<file path="config.mk">
export PLATFORM = ihp-sg13g2
export DESIGN_NAME = axi4_read_router_flat
export DESIGN_NICKNAME = d
export VERILOG_FILES = /design/src/rtl/axi4_read_router_if.sv /design/src/rtl/axi4_read_router.sv /design/src/flat_wrapper.sv
export SDC_FILE = /design/constraint.sdc
export NUM_CORES = 1
export LEC_CHECK = 0
export BUFFER_PORTS_ARGS = -buffer_cell sg13g2_buf_2
export CORE_MARGIN = 22
export CORE_UTILIZATION = 49
export CTS_BUF_LIST = sg13g2_buf_8 sg13g2_buf_16
export DETAILED_ROUTE_END_ITERATION = 12
export GPL_ROUTABILITY_DRIVEN = 1
export PLACE_DENSITY_LB_ADDON = 0.12
export SLEW_MARGIN = 10
export SYNTH_ARGS = -nofsm -noshare
export SYNTH_HDL_FRONTEND = slang
export SYNTH_SLANG_ARGS = --single-unit
</file>
<file path="constraint.sdc">
create_clock -name ACLK -period 2.4 [get_ports ACLK]
set_input_delay 0.24 -clock ACLK [delete_from_list [all_inputs] [get_ports ACLK]]
set_output_delay 0.24 -clock ACLK [all_outputs]
set_load 0.05 [all_outputs]
</file>
<file path="src/rtl/axi4_read_router_if.sv">
// ---------------------------------------------------------------------------
// axi4_read_router_if
//
// Bundles every bus signal of the single-master AXI4 read router: the
// upstream master AR/R channels (m_*) and the four downstream RAM slave
// ports (s_*). The slave-side vectors are packed so that bit k / slice k
// belongs to slave port k (bit 3 = RAM1 ... bit 0 = RAM4).
//
// Modports:
//   slave  - the router itself: receives master AR, drives master R,
//            drives the broadcast slave AR and per-slave R ready.
//   master - the surrounding environment: the upstream master together
//            with the four RAM slaves (drives everything the router reads).
// ---------------------------------------------------------------------------
interface axi4_read_router_if #(
    parameter int ID_WIDTH   = 4,
    parameter int DATA_WIDTH = 32
);
    // Upstream master AR channel
    logic [ID_WIDTH-1:0]     m_arid;
    logic [31:0]             m_araddr;
    logic [7:0]              m_arlen;
    logic [2:0]              m_arsize;
    logic [1:0]              m_arburst;
    logic                    m_arvalid;
    logic                    m_arready;

    // Upstream master R channel
    logic [ID_WIDTH-1:0]     m_rid;
    logic [DATA_WIDTH-1:0]   m_rdata;
    logic [1:0]              m_rresp;
    logic                    m_rlast;
    logic                    m_rvalid;
    logic                    m_rready;

    // Downstream AR channel, payload broadcast to all four slaves
    logic [ID_WIDTH-1:0]     s_arid;
    logic [31:0]             s_araddr;
    logic [7:0]              s_arlen;
    logic [2:0]              s_arsize;
    logic [1:0]              s_arburst;
    logic [3:0]              s_arvalid;
    logic [3:0]              s_arready;

    // Downstream R channels, packed per slave
    logic [4*ID_WIDTH-1:0]   s_rid;
    logic [4*DATA_WIDTH-1:0] s_rdata;
    logic [7:0]              s_rresp;
    logic [3:0]              s_rlast;
    logic [3:0]              s_rvalid;
    logic [3:0]              s_rready;

    modport slave (
        input  m_arid, m_araddr, m_arlen, m_arsize, m_arburst, m_arvalid,
        output m_arready,
        output m_rid, m_rdata, m_rresp, m_rlast, m_rvalid,
        input  m_rready,
        output s_arid, s_araddr, s_arlen, s_arsize, s_arburst, s_arvalid,
        input  s_arready,
        input  s_rid, s_rdata, s_rresp, s_rlast, s_rvalid,
        output s_rready
    );

    modport master (
        output m_arid, m_araddr, m_arlen, m_arsize, m_arburst, m_arvalid,
        input  m_arready,
        input  m_rid, m_rdata, m_rresp, m_rlast, m_rvalid,
        output m_rready,
        input  s_arid, s_araddr, s_arlen, s_arsize, s_arburst, s_arvalid,
        output s_arready,
        output s_rid, s_rdata, s_rresp, s_rlast, s_rvalid,
        input  s_rready
    );
endinterface

</file>
<file path="src/rtl/axi4_read_router.sv">
// ---------------------------------------------------------------------------
// axi4_read_router
//
// Single-master AXI4 read-channel router. One AR transaction is accepted at
// a time, its address is decoded into a one-hot slave select by
// ADDRESS_CHECK, and the AR is forwarded to the selected RAM slave. That
// slave's R beats are then passed straight through to the master. Addresses
// outside the four RAM windows are answered locally with a full-length
// DECERR burst.
//
// Ports:
//   ACLK    - clock, all logic on the rising edge
//   ARESET  - synchronous active-high reset
//   bus     - axi4_read_router_if.slave: master AR/R channels plus the four
//             downstream RAM slave AR/R channels (bit 3 = RAM1 ... bit 0 = RAM4)
//
// Parameters:
//   ID_WIDTH, DATA_WIDTH - must match the widths of the connected interface
// ---------------------------------------------------------------------------

// ---------------------------------------------------------------------------
// ADDRESS_CHECK
//
// Address decoder shared with the crossbar. Produces a one-hot slave select
// for the four 4 KiB RAM windows starting at address 0, or all zeros when
// the address is unmapped or valid is low.
//
// Ports:
//   valid  - qualifies the address
//   addr   - 32-bit byte address
//   select - one-hot select, bit 3 = [0x0000,0x1000) ... bit 0 = [0x3000,0x4000)
// ---------------------------------------------------------------------------
module ADDRESS_CHECK (
    input  logic        valid,
    input  logic [31:0] addr,
    output logic [3:0]  select
);
    // Only the lowest 16 KiB is mapped; bits [13:12] pick the 4 KiB window.
    always_comb begin
        select = 4'b0000;
        if (valid && (addr[31:14] == 18'd0)) begin
            case (addr[13:12])
                2'd0:    select = 4'b1000;
                2'd1:    select = 4'b0100;
                2'd2:    select = 4'b0010;
                default: select = 4'b0001;
            endcase
        end
    end
endmodule

module axi4_read_router #(
    parameter int ID_WIDTH   = 4,
    parameter int DATA_WIDTH = 32
) (
    input  logic               ACLK,
    input  logic               ARESET,
    axi4_read_router_if.slave  bus
);
    localparam logic [1:0] IDLE   = 2'd0;
    localparam logic [1:0] FWD_AR = 2'd1;
    localparam logic [1:0] DATA   = 2'd2;
    localparam logic [1:0] ERR    = 2'd3;

    logic [1:0]            state;

    logic [ID_WIDTH-1:0]   arid_q;
    logic [31:0]           araddr_q;
    logic [7:0]            arlen_q;
    logic [2:0]            arsize_q;
    logic [1:0]            arburst_q;
    logic [3:0]            sel_q;
    logic [7:0]            beat_cnt;

    logic [3:0]            dec_sel;

    logic                  sel_arready;
    logic                  sel_rvalid;
    logic                  sel_rlast;
    logic [ID_WIDTH-1:0]   sel_rid;
    logic [DATA_WIDTH-1:0] sel_rdata;
    logic [1:0]            sel_rresp;

    // Decode is qualified by m_arvalid so an idle bus never produces a select.
    ADDRESS_CHECK u_address_check (
        .valid  (bus.m_arvalid),
        .addr   (bus.m_araddr),
        .select (dec_sel)
    );

    // The slave AR handshake only counts on the selected port; ready from
    // the other slaves is masked off.
    assign sel_arready = |(bus.s_arready & sel_q);

    // Pick the selected slave's R slice. sel_q is one-hot, so at most one
    // iteration matches and the others leave the defaults untouched.
    always_comb begin
        sel_rvalid = 1'b0;
        sel_rlast  = 1'b0;
        sel_rid    = '0;
        sel_rdata  = '0;
        sel_rresp  = '0;
        for (int k = 0; k < 4; k++) begin
            if (sel_q[k]) begin
                sel_rvalid = bus.s_rvalid[k];
                sel_rlast  = bus.s_rlast[k];
                sel_rid    = bus.s_rid[k*ID_WIDTH +: ID_WIDTH];
                sel_rdata  = bus.s_rdata[k*DATA_WIDTH +: DATA_WIDTH];
                sel_rresp  = bus.s_rresp[2*k +: 2];
            end
        end
    end

    // Transaction sequencer. IDLE captures the AR and select; mapped
    // addresses go through FWD_AR then DATA, unmapped ones go straight to
    // ERR, which counts down the local DECERR beats from the captured ARLEN.
    always_ff @(posedge ACLK) begin
        if (ARESET) begin
            state     <= IDLE;
            arid_q    <= '0;
            araddr_q  <= '0;
            arlen_q   <= '0;
            arsize_q  <= '0;
            arburst_q <= '0;
            sel_q     <= '0;
            beat_cnt  <= '0;
        end else begin
            case (state)
                IDLE: begin
                    if (bus.m_arvalid) begin
                        arid_q    <= bus.m_arid;
                        araddr_q  <= bus.m_araddr;
                        arlen_q   <= bus.m_arlen;
                        arsize_q  <= bus.m_arsize;
                        arburst_q <= bus.m_arburst;
                        sel_q     <= dec_sel;
                        beat_cnt  <= bus.m_arlen;
                        state     <= (dec_sel != 4'b0000) ? FWD_AR : ERR;
                    end
                end
                FWD_AR: begin
                    if (sel_arready) begin
                        state <= DATA;
                    end
                end
                DATA: begin
                    if (sel_rvalid && bus.m_rready && sel_rlast) begin
                        state <= IDLE;
                    end
                end
                ERR: begin
                    if (bus.m_rready) begin
                        if (beat_cnt == 8'd0) begin
                            state <= IDLE;
                        end else begin
                            beat_cnt <= beat_cnt - 8'd1;
                        end
                    end
                end
                default: state <= IDLE;
            endcase
        end
    end

    // The AR payload seen by the slaves is the captured copy, so it stays
    // stable for as long as the selected slave withholds s_arready.
    assign bus.s_arid    = arid_q;
    assign bus.s_araddr  = araddr_q;
    assign bus.s_arlen   = arlen_q;
    assign bus.s_arsize  = arsize_q;
    assign bus.s_arburst = arburst_q;

    // Handshake outputs are forced low while ARESET is high so that no AR
    // is accepted and no R beat completes on the reset edge of an
    // abandoned transaction.
    assign bus.m_arready = (state == IDLE) && !ARESET;
    assign bus.s_arvalid = ((state == FWD_AR) && !ARESET) ? sel_q : 4'b0000;
    assign bus.s_rready  = ((state == DATA) && !ARESET && bus.m_rready) ? sel_q : 4'b0000;

    // Master R channel: zero-latency pass-through in DATA, locally generated
    // DECERR beats in ERR (held stable by the registers during stalls),
    // quiet otherwise.
    always_comb begin
        bus.m_rvalid = 1'b0;
        bus.m_rid    = '0;
        bus.m_rdata  = '0;
        bus.m_rresp  = 2'b00;
        bus.m_rlast  = 1'b0;
        if (!ARESET) begin
            case (state)
                DATA: begin
                    bus.m_rvalid = sel_rvalid;
                    bus.m_rid    = sel_rid;
                    bus.m_rdata  = sel_rdata;
                    bus.m_rresp  = sel_rresp;
                    bus.m_rlast  = sel_rlast;
                end
                ERR: begin
                    bus.m_rvalid = 1'b1;
                    bus.m_rid    = arid_q;
                    bus.m_rdata  = '0;
                    bus.m_rresp  = 2'b11;
                    bus.m_rlast  = (beat_cnt == 8'd0);
                end
                default: begin
                end
            endcase
        end
    end
endmodule
</file>
<file path="src/flat_wrapper.sv">
// flat-port wrapper written by rule: the top's interface ports become plain ports
module axi4_read_router_flat 
#(
    parameter int ID_WIDTH   = 4,
    parameter int DATA_WIDTH = 32
)
  (ACLK, ARESET, bus_m_arid, bus_m_araddr, bus_m_arlen, bus_m_arsize, bus_m_arburst, bus_m_arvalid, bus_m_arready, bus_m_rid, bus_m_rdata, bus_m_rresp, bus_m_rlast, bus_m_rvalid, bus_m_rready, bus_s_arid, bus_s_araddr, bus_s_arlen, bus_s_arsize, bus_s_arburst, bus_s_arvalid, bus_s_arready, bus_s_rid, bus_s_rdata, bus_s_rresp, bus_s_rlast, bus_s_rvalid, bus_s_rready);
  axi4_read_router_if #(.ID_WIDTH(ID_WIDTH), .DATA_WIDTH(DATA_WIDTH)) bus_i ();
  input  logic ACLK;
  input  logic ARESET;
  input wire logic [$bits(bus_i.m_arid)-1:0] bus_m_arid;
  input wire logic [$bits(bus_i.m_araddr)-1:0] bus_m_araddr;
  input wire logic [$bits(bus_i.m_arlen)-1:0] bus_m_arlen;
  input wire logic [$bits(bus_i.m_arsize)-1:0] bus_m_arsize;
  input wire logic [$bits(bus_i.m_arburst)-1:0] bus_m_arburst;
  input wire logic [$bits(bus_i.m_arvalid)-1:0] bus_m_arvalid;
  output wire logic [$bits(bus_i.m_arready)-1:0] bus_m_arready;
  output wire logic [$bits(bus_i.m_rid)-1:0] bus_m_rid;
  output wire logic [$bits(bus_i.m_rdata)-1:0] bus_m_rdata;
  output wire logic [$bits(bus_i.m_rresp)-1:0] bus_m_rresp;
  output wire logic [$bits(bus_i.m_rlast)-1:0] bus_m_rlast;
  output wire logic [$bits(bus_i.m_rvalid)-1:0] bus_m_rvalid;
  input wire logic [$bits(bus_i.m_rready)-1:0] bus_m_rready;
  output wire logic [$bits(bus_i.s_arid)-1:0] bus_s_arid;
  output wire logic [$bits(bus_i.s_araddr)-1:0] bus_s_araddr;
  output wire logic [$bits(bus_i.s_arlen)-1:0] bus_s_arlen;
  output wire logic [$bits(bus_i.s_arsize)-1:0] bus_s_arsize;
  output wire logic [$bits(bus_i.s_arburst)-1:0] bus_s_arburst;
  output wire logic [$bits(bus_i.s_arvalid)-1:0] bus_s_arvalid;
  input wire logic [$bits(bus_i.s_arready)-1:0] bus_s_arready;
  input wire logic [$bits(bus_i.s_rid)-1:0] bus_s_rid;
  input wire logic [$bits(bus_i.s_rdata)-1:0] bus_s_rdata;
  input wire logic [$bits(bus_i.s_rresp)-1:0] bus_s_rresp;
  input wire logic [$bits(bus_i.s_rlast)-1:0] bus_s_rlast;
  input wire logic [$bits(bus_i.s_rvalid)-1:0] bus_s_rvalid;
  output wire logic [$bits(bus_i.s_rready)-1:0] bus_s_rready;
  assign bus_i.m_arid = bus_m_arid;
  assign bus_i.m_araddr = bus_m_araddr;
  assign bus_i.m_arlen = bus_m_arlen;
  assign bus_i.m_arsize = bus_m_arsize;
  assign bus_i.m_arburst = bus_m_arburst;
  assign bus_i.m_arvalid = bus_m_arvalid;
  assign bus_m_arready = bus_i.m_arready;
  assign bus_m_rid = bus_i.m_rid;
  assign bus_m_rdata = bus_i.m_rdata;
  assign bus_m_rresp = bus_i.m_rresp;
  assign bus_m_rlast = bus_i.m_rlast;
  assign bus_m_rvalid = bus_i.m_rvalid;
  assign bus_i.m_rready = bus_m_rready;
  assign bus_s_arid = bus_i.s_arid;
  assign bus_s_araddr = bus_i.s_araddr;
  assign bus_s_arlen = bus_i.s_arlen;
  assign bus_s_arsize = bus_i.s_arsize;
  assign bus_s_arburst = bus_i.s_arburst;
  assign bus_s_arvalid = bus_i.s_arvalid;
  assign bus_i.s_arready = bus_s_arready;
  assign bus_i.s_rid = bus_s_rid;
  assign bus_i.s_rdata = bus_s_rdata;
  assign bus_i.s_rresp = bus_s_rresp;
  assign bus_i.s_rlast = bus_s_rlast;
  assign bus_i.s_rvalid = bus_s_rvalid;
  assign bus_s_rready = bus_i.s_rready;
  axi4_read_router #(.ID_WIDTH(ID_WIDTH), .DATA_WIDTH(DATA_WIDTH)) u_core (.ACLK(ACLK), .ARESET(ARESET), .bus(bus_i));
endmodule
</file>
# [Word level (Yosys, flattened, before mapping)]
# Index checks and enable logic that the tools add are counted.
[op_classes] n_addsub=1 n_eq_ne=11 muxes=45 bitwise=1 reduce_logical=18
[ops] op="$mux 32" count=6
[ops] op="$mux 4" count=8
[ops] op="$mux 8" count=3
[ops] op="$mux 2" count=11
[ops] op="$logic_not 18->1" count=1
[ops] op="$pmux 8 s2" count=1
[ops] op="$pmux 4 s3" count=1
[ops] op="$mux 1" count=10
[ops] op="$logic_not 8->1" count=1
[ops] op="$pmux 2 s4" count=1
[ops] op="$pmux 4 s2" count=1
[ops] op="$sub 8x1->8 const B" count=1
[ops] op="$logic_and 1x1->1" count=7
[ops] op="$eq 2x2->1 const B" count=3
[ops] op="$ne 2x1->1 const B" count=3
[ops] op="$ne 2x2->1 const B" count=3
[ops] op="$reduce_and 5->1" count=1
[ops] op="$and 4x4->4" count=1
[ops] op="$eq 2x1->1 const B" count=2
[ops] op="$logic_not 2->1" count=2
[ops] op="$pmux 1 s2" count=2
[ops] op="$pmux 2 s2" count=1
[ops] op="$reduce_and 4->1" count=1
[ops] op="$reduce_bool 4->1" count=1
[ops] op="4 further kinds" count=4
[word_totals] register_bits=63 input_bits=217 out_inout_bits=98 wordCells=84

# [Logic depth before layout (Yosys ltp)]
# Gate-level depths: netlist of run 1.
[logic_depth] ltp_word=8 mapped_depth=8 depth_no_buf=5

# [Modules after synthesis]
# From an unflattened synthesis of run 1, not the netlist that was laid out.
[unflattened] cells_unflattened=609 area_unflattened_um2=8193.6
[modules_own_cells] mod="axi4_read_router" instances=1 cells_per_inst=592 area_per_inst_um2=8017.6 seq_area_each_um2=3086.3
[modules_own_cells] mod="ADDRESS_CHECK" instances=1 cells_per_inst=17 area_per_inst_um2=176.0 seq_area_each_um2=0.0

# [Least setup slack after synthesis of run 1]
# Ideal clock, no wire load.
[synth_timing] kind="flip-flop to output port" startpoint="register u_core.sel_q[1]" endpoint="output bus_m_rid[0]" arrival_ps=1250 t_required_ps=2160 slack_ps=910 stages_incl_launch_ff=9 path_buffers=3 path_cell_list="dfrbpq_1 -> buf_2 -> nor2b_1 -> buf_2 -> buf_2 -> a22oi_1 -> o21ai_1 -> nand2b_1 -> a221oi_1"
[synth_between] elab_chain_cells=5
[synth_rtl] element="from (decl)" line_no="axi4_read_router.sv:72" source="logic [3:0] sel_q;"
[synth_rtl] element="from (signal assigned)" line_no="axi4_read_router.sv:136" source="sel_q <= dec_sel;"
[synth_rtl] element="$mux 4 (3 in a row)" line_no="axi4_read_router.sv:104" source="if (sel_q[k]) begin"
[synth_rtl] element="$pmux 4 s2" line_no="axi4_read_router.sv:190" source="case (state)"
[synth_rtl] element="$mux 4" line_no="axi4_read_router.sv:189" source="if (!ARESET) begin"
[synth_rtl] element="to (decl)" line_no="flat_wrapper.sv:18" source="output wire logic [$bits(bus_i.m_rid)-1:0] bus_m_rid;"
# No other way between the ends.

# [Worst setup path after layout of run 1]
[layout_timing] startpoint="register u_core.sel_q[0]" endpoint="output bus_m_rdata[23]"
[layout_between] elab_chain_cells=6
[layout_rtl] element="$mux 32 (4 in a row)" line_no="axi4_read_router.sv:104"
[layout_rtl] element="$mux 32" line_no="axi4_read_router.sv:190"
[layout_rtl] element="$mux 32" line_no="axi4_read_router.sv:189"
[layout_rtl] element="to (decl)" line_no="flat_wrapper.sv:19" source="output wire logic [$bits(bus_i.m_rdata)-1:0] bus_m_rdata;"
# No other way between the ends.

==> results of run 1 <==
[power groups by stage]
stage,registers [mW],clock network (mW),logic [mW]
5_1_grt,1.63,1.42,0.773
2_1_floorplan,1.76,0,0.296
3_5_place_dp,1.63,0,0.706
4_1_cts,1.62,1.38,0.710
3_3_place_gp,1.63,0,0.688
6_report,1.62,1.36,0.715
[final timing paths]
check	from	to	slack, ps	cells after the start
min	bus_m_araddr[8]	u_core.bus.s_araddr[8]$_SDFFE_PP0P_	120	3
max	u_core.sel_q[0]$_SDFFE_PP0P_	bus_m_rdata[23]	340	8
max reg2reg	u_core.state[0]$_SDFFE_PP0P_	u_core.bus.s_araddr[23]$_SDFFE_PP0P_	970	7
min reg2reg	u_core.bus.s_araddr[25]$_SDFFE_PP0P_	u_core.bus.s_araddr[25]$_SDFFE_PP0P_	300	2
[layer usage]
layer / track usage / part of all wire
Metal5: 0 / 0
Metal2: 0.322 / 0.49
Metal4: 0.00220 / 0.034
Metal3: 0.207 / 0.47
[state kept, by name (all words and copies together) (netlist names)]
register	flops
u_core.bus.s_arid	4
u_core.bus.s_araddr	32
u_core.beat_cnt	8
u_core.bus.s_arsize	3
u_core.state	2
u_core.bus.s_arlen	8
u_core.bus.s_arburst	2
u_core.sel_q	4
[Yosys cell counts]
| cell | number | area, um^2 |
|---|---|---|
| or4_2 | 1 | 16.3 |
| or2_1 | 2 | 18.1 |
| and4_1 | 1 | 14.5 |
| nand3b_1 | 7 | 88.9 |
| inv_1 | 10 | 54.4 |
| o21ai_1 | 20 | 181 |
| mux2_1 | 1 | 18.1 |
| or3_2 | 1 | 14.5 |
| a221oi_1 | 42 | 610 |
| a21o_1 | 3 | 38.1 |
| nor2_1 | 52 | 377 |
| buf_1 | 43 | 312 |
| nor4_1 | 6 | 65.3 |
| tiehi | 1 | 7.26 |
| dfrbpq_1 | 63 | 3090 |
| nand2b_1 | 10 | 90.7 |
| nand2_1 | 105 | 762 |
| and2_1 | 14 | 127 |
| a21oi_1 | 94 | 853 |
| nor3_1 | 41 | 372 |
| a22oi_1 | 13 | 141 |
| nand3_1 | 4 | 36.3 |
| nor3_2 | 1 | 16.3 |
| nor2b_1 | 42 | 381 |
| nand4_1 | 1 | 10.9 |
| buf_8 | 1 | 23.6 |
| buf_2 | 15 | 136 |
[cells by family after synthesis]
family / synth area share
AOI/OAI and AO/OA: 0.232
other: 0.000924
muxes: 0.00231
buffers and inverters: 0.0670
and+or+nand+nor: 0.305
DFF: 0.393
[tightest hold or removal path, cell delays in order]
cell	delay [ps]
buf_2	60
nand2_1	30
a21oi_1	50
[metrics by stage]
step           power, mW  setup slack (ps)  cell area [um^2]
2_1_floorplan       2.05               910              8300
3_3_place_gp        2.31               797             11200
3_5_place_dp        2.34               715             11200
4_1_cts             3.71               401             12000
5_1_grt             3.82               250             12000
6_report            3.70               345             12000
[final cells by class]
| cell class | instances | area share |
|---|---|---|
| Clock buffer | 17 | 0.0626 |
| Timing Repair Buffer | 389 | 0.283 |
| Sequential cell | 63 | 0.258 |
| Inverter | 10 | 0.00454 |
| Clock inverter | 1 | 0.000454 |
| Tie cell | 63 | 0.0382 |
| Multi-Input combinational cell | 461 | 0.353 |
==> results.yml, run 1 <==
run_status:
  status: "finished, violations left"
  violations: "fanout limit"
sta:
  finalHoldViolCount: 0
  skew_ps: 4.19
  period_needed_ps: 2060
  period_share: 0.856
  setup_viol: 0
  worstMarginPinSlew_ps: 316
  rsz0062_at_grt: "no"
  setup_tns_ps: 0
  whs_ps: 124
  drv_fanout: 1
  fmax_mhz: 487
  slew_viol_final: 0
  slew_headroom: 0.874
finish:
  fin_nets: 1222
  area.growth.synth_to_final_pct: 52.5
  seq_area_um2: 3090
  fillers: 755
  diodes: 0
  utilization: 0.761
  fin_cells: 1004
  mostFrequentLayoutCell: "buf_2"
  mostFrequentLayoutCells: "buf_2 (314), nand2_1 (105), a21oi_1 (94)"
  drive_gt1_frac: 0.333
  multi_input_comb_area_um2: 4230
die:
  die_area_um2: 29100
  die_w_um: 171
  start_util: 0.499
  row_count: 33
  tap_cells: 0
  dieHeight_um: 171
  ios: 315
  coreArea_um2: 15700
worst_setup_path:
  crit_family: "buffers and inverters"
  crit_chain: "nor2b_1, buf_1, buf_1, a221oi_1, nor3_1, a21oi_1, nor2_1, buf_2"
  critPathMaxStageDelay_ps: 300
  worstSetupPathType: "register to primary output"
  crit_path_frequent_cell: "buf_1"
  crit_path_max_fanout: 8
  arrival_ps: 1820
  cp_slowest_cell: "nor2b_1"
  critPathBufInv: 3
  cp.required_ps: 2160
  endpoint_kind: "primary output"
  cp-start-kind: "register"
clocking:
  htree_levels: 4
  clk_pin_slew_ps: 30
  cts_tree: "done"
  postCtsSetupBuffers: 0
  ctsHoldBuffers: 0
  cts_buffers: 17
  cts_max_path_buffers: 2
  cts-resized-gates: 0
  insertion_delay_ps: 290
  cts_root_buf: "buf_8"
  cts.sinks: 63
grt:
  grt_usage: 0.130
  antenna_found_initial: 0
  grt_max_degree: 17
  grt_overflow: 0
  grt_pass1_wl_mm: 41.4
  grt_pass1_vias: 5641
pwr:
  p_per_area_nw_per_um2: 309
  power.leakage_nw: 319
  p_seq_frac: 0.439
  combPwrFrac: 0.193
  power_switching_uw: 874
  ir_worst_vdd_uv: 4830
  p_clk_frac: 0.368
  sw_frac_of_total: 0.236
  intPower_mw: 2.82
synth:
  ys_seq_elements: 63
  yosysUniqueCellTypes: 27
  synth-seq-area-share: 0.393
  syn-mean-instance-area_um2: 13.2
  netlist_area_um2: 7850
  synth_warnings: 1
  synth_cells: 594
hold_path:
  hold_class: "input pin to register"
placed_design:
  gp_congestion: 0.665
  dpl.hpwl_mm: 25.2
  dp_cells: 986
  portBuffers: 314
route:
  num_vias: 5677
  wirelength_metal2_mm: 14.2
  wl_metal3_mm: 13.6
  drc: 0
  first_pass_iters: 4
  routed_wl_mm: 28.8
  postRouteAntennaNets: 0
  route.metal4.wl_um: 974
  wl_per_cell_um: 28.7
  drtIter0Drc: 361
  vias_per_cell: 5.65
run:
  maxCapViolCount: 0
Power figures use the tool's default switching activity.
==> run 2: changes to the inputs <==
- SETUP_SLACK_MARGIN: default -> 0.5
==> run 2 against run 1 <==
  * The flow still finishes with violations (fanout limit)
  * Clock skew is 1.5 ps higher
  * Setup slack gained 270 ps
  * Count of clock-buffer cells in the layout is the same
  * Hold slack improved by 0.70 ps
  * Sequential share of layout area decreased by 0.10 points
  * Critical path type unchanged
==> results.yml, run 2 (synthesized netlist as in run 1, its figures left out) <==
run_status:
  status: "finished, violations left"
  violations: "fanout limit"
die:
  coreArea_um2: 15700
  ios: 315
  dieHeight_um: 171
  row_count: 33
  die_w_um: 171
  start_util: 0.499
  die_area_um2: 29100
  tap_cells: 0
hold_path:
  whs_path_depth: 3
  hold_class: "input pin to register"
  min_to: "u_core.bus.s_arid[2]$_SDFFE_PP0P_"
  min_from: "bus_m_arid[2]"
route:
  route.metal4.wl_mm: 1.01
  num_vias: 5695
  first_pass_iters: 4
  routed_wl_mm: 28.8
  wl_per_cell_um: 28.6
  drc: 0
  drtIter0Drc: 341
  vias_per_cell: 5.66
  postRouteAntennaNets: 0
  wl_metal3_mm: 13.6
  wirelength_metal2_mm: 14.2
worst_setup_path:
  crit_path_max_fanout: 8
  endpoint_kind: "primary output"
  ff2ff_path_depth: 7
  timing.rr.start: "u_core.state[0]$_SDFFE_PP0P_"
  r2r-end: "u_core.bus.s_araddr[23]$_SDFFE_PP0P_"
  cp.required_ps: 2160
  ff2ff_setup_slack_ps: 970
  arrival_ps: 1550
  cp-start-kind: "register"
  worstSetupPathType: "register to primary output"
grt:
  grt_max_degree: 17
  grt_pass1_wl_mm: 41.4
  grt_pass1_vias: 5641
  antenna_found_initial: 0
  grt_overflow: 0
  grt_usage: 0.130
sta:
  finalHoldViolCount: 0
  slew_headroom: 0.874
  period_needed_ps: 1790
  rsz0062_at_grt: "no"
  setup_tns_ps: 0
  drv_fanout: 1
  whs_ps: 124
  setup_viol: 0
  period_share: 0.744
  fmax_mhz: 560
  skew_ps: 5.71
  fin_ws_ps: 615
  slew_viol_final: 0
  worstMarginPinSlew_ps: 316
placed_design:
  dp_slack_ps: 715
  gp_congestion: 0.665
  portBuffers: 314
  dpl.hpwl_mm: 25.2
finish:
  drive_gt1_frac: 0.339
  fin_nets: 1225
  mostFrequentLayoutCells: "buf_2 (318), nand2_1 (105), a21oi_1 (94)"
  diodes: 0
  seq_area_um2: 3090
  mostFrequentLayoutCell: "buf_2"
  area.growth.synth_to_final_pct: 53.1
  multi_input_comb_area_um2: 4240
  fillers: 753
  largest_reg_flops: 32
clocking:
  cts.sinks: 63
  cts_root_buf: "buf_8"
  clk_pin_slew_ps: 30
  htree_levels: 4
  cts_buffers: 17
  cts_tree: "done"
  insertion_delay_ps: 290
  cts_max_path_buffers: 2
pwr:
  ir_worst_vdd_uv: 4790
  p_per_area_nw_per_um2: 307
  power.leakage_nw: 317
run:
  maxCapViolCount: 0
## run 2: cell types whose count changed in the layout (fill, tap and decap cells not counted), sizes merged
cell,previous run,this run
buf,406,409
## run 2: worst max-delay path by stage
stage	from	endpoint	slack (ps)	depth (start not counted)
3_3_place_gp	u_core.sel_q[0]$_SDFFE_PP0P_	bus_m_rdata[26]	800	8
5_1_grt	u_core.sel_q[0]$_SDFFE_PP0P_	bus_m_rdata[1]	500	8
6_report	u_core.state[0]$_SDFFE_PP0P_	bus_m_rdata[7]	610	7
2_1_floorplan	u_core.sel_q[1]$_SDFFE_PP0P_	bus_m_rid[0]	910	8
4_1_cts	u_core.sel_q[1]$_SDFFE_PP0P_	bus_m_rid[1]	490	8
3_5_place_dp	u_core.sel_q[0]$_SDFFE_PP0P_	bus_m_rdata[23]	710	8
## run 2: per-stage QoR
step                      power [mW]   util  instances  area [um^2]
after global routing            3.82  0.764       1007        12000
after CTS                       3.71  0.761       1004        12000
after global placement          2.31  0.713        986        11200
after floorplan                 2.05      -        656         8300
final                           3.69  0.764       1007        12000
after detailed placement        2.34  0.713        986        11200
## run 2: final cells by class
cell class              instances  share of cell area
multi-input cells             461               0.352
repair buffers                392               0.286
flip-flops and latches         63               0.257
clock buffers                  17              0.0623
tie cells                      63              0.0380
inverters                      10             0.00453
clock inverters                 1            0.000453
## run 2: worst max-delay path, stage by stage, from the launching register on
cell and delay (ps):
dfrbpq_1 230, inv_1 130, nand2b_1 70, buf_1 190
buf_1 210, buf_1 200, nor2_1 80, buf_2 150
## run 2: power breakdown
group	switching [mW]	internal, mW
combinational	0.460	0.255
sequential	0.0498	1.57
clock	0.362	0.996
## run 2: layer usage
| layer | global-route usage | share of wire | up-vias |
|---|---|---|---|
| Metal3 | 0.207 | 0.47 | 190 |
| Metal2 | 0.322 | 0.49 | 2608 |
| Metal5 | 0 | 0 | - |
| Metal4 | 0.00220 | 0.035 | 0 |
| Metal1 | - | - | 2897 |
## run 2: what timing repair did
action	4_1_cts	5_1_grt
endpoints found under the setup margin	15	25
setup buffers	0	3
pin swaps	0	0
gates resized for setup	1	8
hold buffers	0	0
==> run 3: changes to the inputs <==
- ABC_AREA: default -> 1
- CORE_UTILIZATION: 49 -> 41
- clock period: 2.4 -> 1.6 ns (I/O delays scaled with it)
==> run 3 against run 2 <==
  * The flow still finishes with violations (fanout limit)
  * Non-clock buffer count increased by 49
  * Utilization decreased by 1.5 points
  * Sequential power increased by 69%
  * Power increased by 86%
  * Final area increased by 18%
  * Critical path depth increased by 3
  * Global-route usage decreased by 1.6 points
  * Clock skew about the same
  * Final cell count increased by 11%
==> results.yml, run 3 <==
synth:
  yosys.area.top_type: "dfrbpq_1"
  synth-seq-area-share: 0.387
  syn-mean-instance-area_um2: 12.3
  netlist_area_um2: 7980
  synth_top_area_frac: 0.387
  synth_commonest_cells: "o21ai_1 (129), a21oi_1 (120), nand2_1 (106)"
  synth_most_common_cell: "o21ai_1"
  synth_ff_type: "dfrbpq_1"
  synth_warnings: 1
  synth_cells: 649
  yosysUniqueCellTypes: 23
  synth_area_leaders: "dfrbpq_1 (39%), o21ai_1 (15%), a21oi_1 (14%)"
  ys_seq_elements: 63
sta:
  fmax_mhz: 690
  slew_headroom: 0.909
  period_share: 0.906
  rsz0062_at_grt: "yes"
  slew_viol_final: 0
  drv_fanout: 1
  skew_ps: 5.68
  setup_viol: 0
  period_needed_ps: 1450
  finalHoldViolCount: 0
  worstMarginPinSlew_ps: 229
  whs_ps: 33.3
  setup_tns_ps: 0
clocking:
  ctsHoldBuffers: 0
  cts.sinks: 63
  cts_root_buf: "buf_8"
  cts_buffers: 17
  clk_pin_slew_ps: 30
  cts_tree: "done"
  insertion_delay_ps: 290
  cts_max_path_buffers: 2
  htree_levels: 4
run:
  maxCapViolCount: 0
route:
  wl_per_cell_um: 27.6
  route.metal4.wl_mm: 1.59
  postRouteAntennaNets: 0
  drc: 0
  wirelength_metal2_mm: 14.9
  routed_wl_mm: 30.8
  vias_per_cell: 5.46
  topRoutingLayerUsed: "Metal5"
  wl_metal3_mm: 14.3
  drtIter0Drc: 416
  first_pass_iters: 5
  num_vias: 6088
worst_setup_path:
  cp-start-kind: "register"
  crit_path_max_fanout: 7
  worstSetupPathType: "register to primary output"
  ff2ff_path_depth: 16
  cp.required_ps: 1440
  endpoint_kind: "primary output"
  arrival_ps: 1290
grt:
  grt_max_degree: 17
  grt_usage: 0.114
  grt_overflow: 0
  grt_pass1_wl_mm: 42.1
  grt_pass1_vias: 5713
  antenna_found_initial: 0
placed_design:
  dpl.hpwl_mm: 24.5
  portBuffers: 314
  gp_congestion: 0.632
die:
  tap_cells: 0
  start_util: 0.421
  die_w_um: 184
  coreArea_um2: 18900
  ios: 315
  die_area_um2: 33700
  row_count: 36
  dieHeight_um: 184
run_status:
  status: "finished, violations left"
  violations: "fanout limit"
pwr:
  p_per_area_nw_per_um2: 484
  ir_worst_vdd_uv: 21300
  power.leakage_nw: 442
finish:
  fin_nets: 1334
  multi_input_comb_area_um2: 4420
  mostFrequentLayoutCells: "buf_2 (296), o21ai_1 (129), nand2_1 (86)"
  area.growth.synth_to_final_pct: 77.6
  largest_reg_flops: 32
  drive_gt1_frac: 0.453
  seq_area_um2: 3100
  fillers: 881
  diodes: 0
  mostFrequentLayoutCell: "buf_2"
hold_path:
  whs_path_depth: 3
  hold_class: "input pin to register"
run 3: cell types whose count changed in the layout (fill, tap and decap cells not counted), sizes merged, moves of 35 or more:
cell | before | now
o21ai | 20 | 129
inv | 11 | 65
buf | 409 | 458
a221oi | 42 | 0
nand3 | 4 | 46
nor2b | 42 | 2
nor3 | 42 | 7
run 3: path summary, 6_finish.rpt:
check	from	end	slack, ps
worst max register to register	u_core.sel_q[1]$_SDFFE_PP0P_	u_core.state[1]$_SDFFE_PP0P_	300
worst min register to register	u_core.bus.s_araddr[12]$_SDFFE_PP0P_	u_core.bus.s_araddr[12]$_SDFFE_PP0P_	300
worst min-delay path	bus_m_arburst[1]	u_core.bus.s_arburst[1]$_SDFFE_PP0P_	30
worst max-delay path	u_core.sel_q[1]$_SDFFE_PP0P_	bus_m_rdata[20]	150
run 3: kinds of logic after synthesis:
| kind of cell | after synthesis | share of synthesized area |
|---|---|---|
| buf+inv | 118 | 0.105 |
| compound gates | 256 | 0.293 |
| xor+xnor | 3 | 0.00546 |
| simple gates | 208 | 0.209 |
| flops | 63 | 0.387 |
| other cells | 1 | 0.000910 |
run 3: power breakdown:
group | total (mW) | switching [mW] | internal, mW
logic | 2.06 | 1.23 | 0.839
registers | 2.74 | 0.152 | 2.59
clock network | 2.05 | 0.561 | 1.49
total | 6.86 | 1.94 | 4.92
run 3: cell type report:
cell class,count,share of cell area
Clock buffer,17,0.0529
Clock inverter,1,0.000384
Inverter,64,0.0261
Multi-Input combinational cell,467,0.312
Sequential cell,63,0.219
Tie cell,63,0.0323
Timing Repair Buffer,441,0.358
run 3: stage by stage:
stage / cell area [um^2] / std cells / power (mW) / worst slack (ps) / util
6_report: 14200 / 1116 / 6.86 / 151 / 0.748
3_5_place_dp: 11600 / 1052 / 4.40 / 214 / 0.610
3_3_place_gp: 11600 / 1052 / 4.38 / 248 / 0.610
2_1_floorplan: 8580 / 711 / 3.84 / 392 / -
5_1_grt: 14200 / 1116 / 7.12 / 34.0 / 0.748
4_1_cts: 13500 / 1094 / 6.67 / 136 / 0.715
run 3: critical path: stages (launching register included):
cell	delay, ps
dfrbpq_2	200
buf_2	90
buf_2	80
buf_8	80
buf_8	80
buf_8	80
nand2_1	30
nand3_1	80
o21ai_1	80
a21oi_2	100
buf_8	110
run 3: metal layers:
layer / vias up / track usage
Metal2: 2744 / 0.273
Metal3: 231 / 0.189
Metal4: 4 / 0.00201
Metal1: 3109 / -
Metal5: - / 0
run 3: what timing repair did:
item | CTS | global route
gates cloned | 0 | 0
resized for setup | 198 | 80
setup buffers | 24 | 22
pin swaps | 16 | 38
endpoints found under the setup margin | 108 | 104
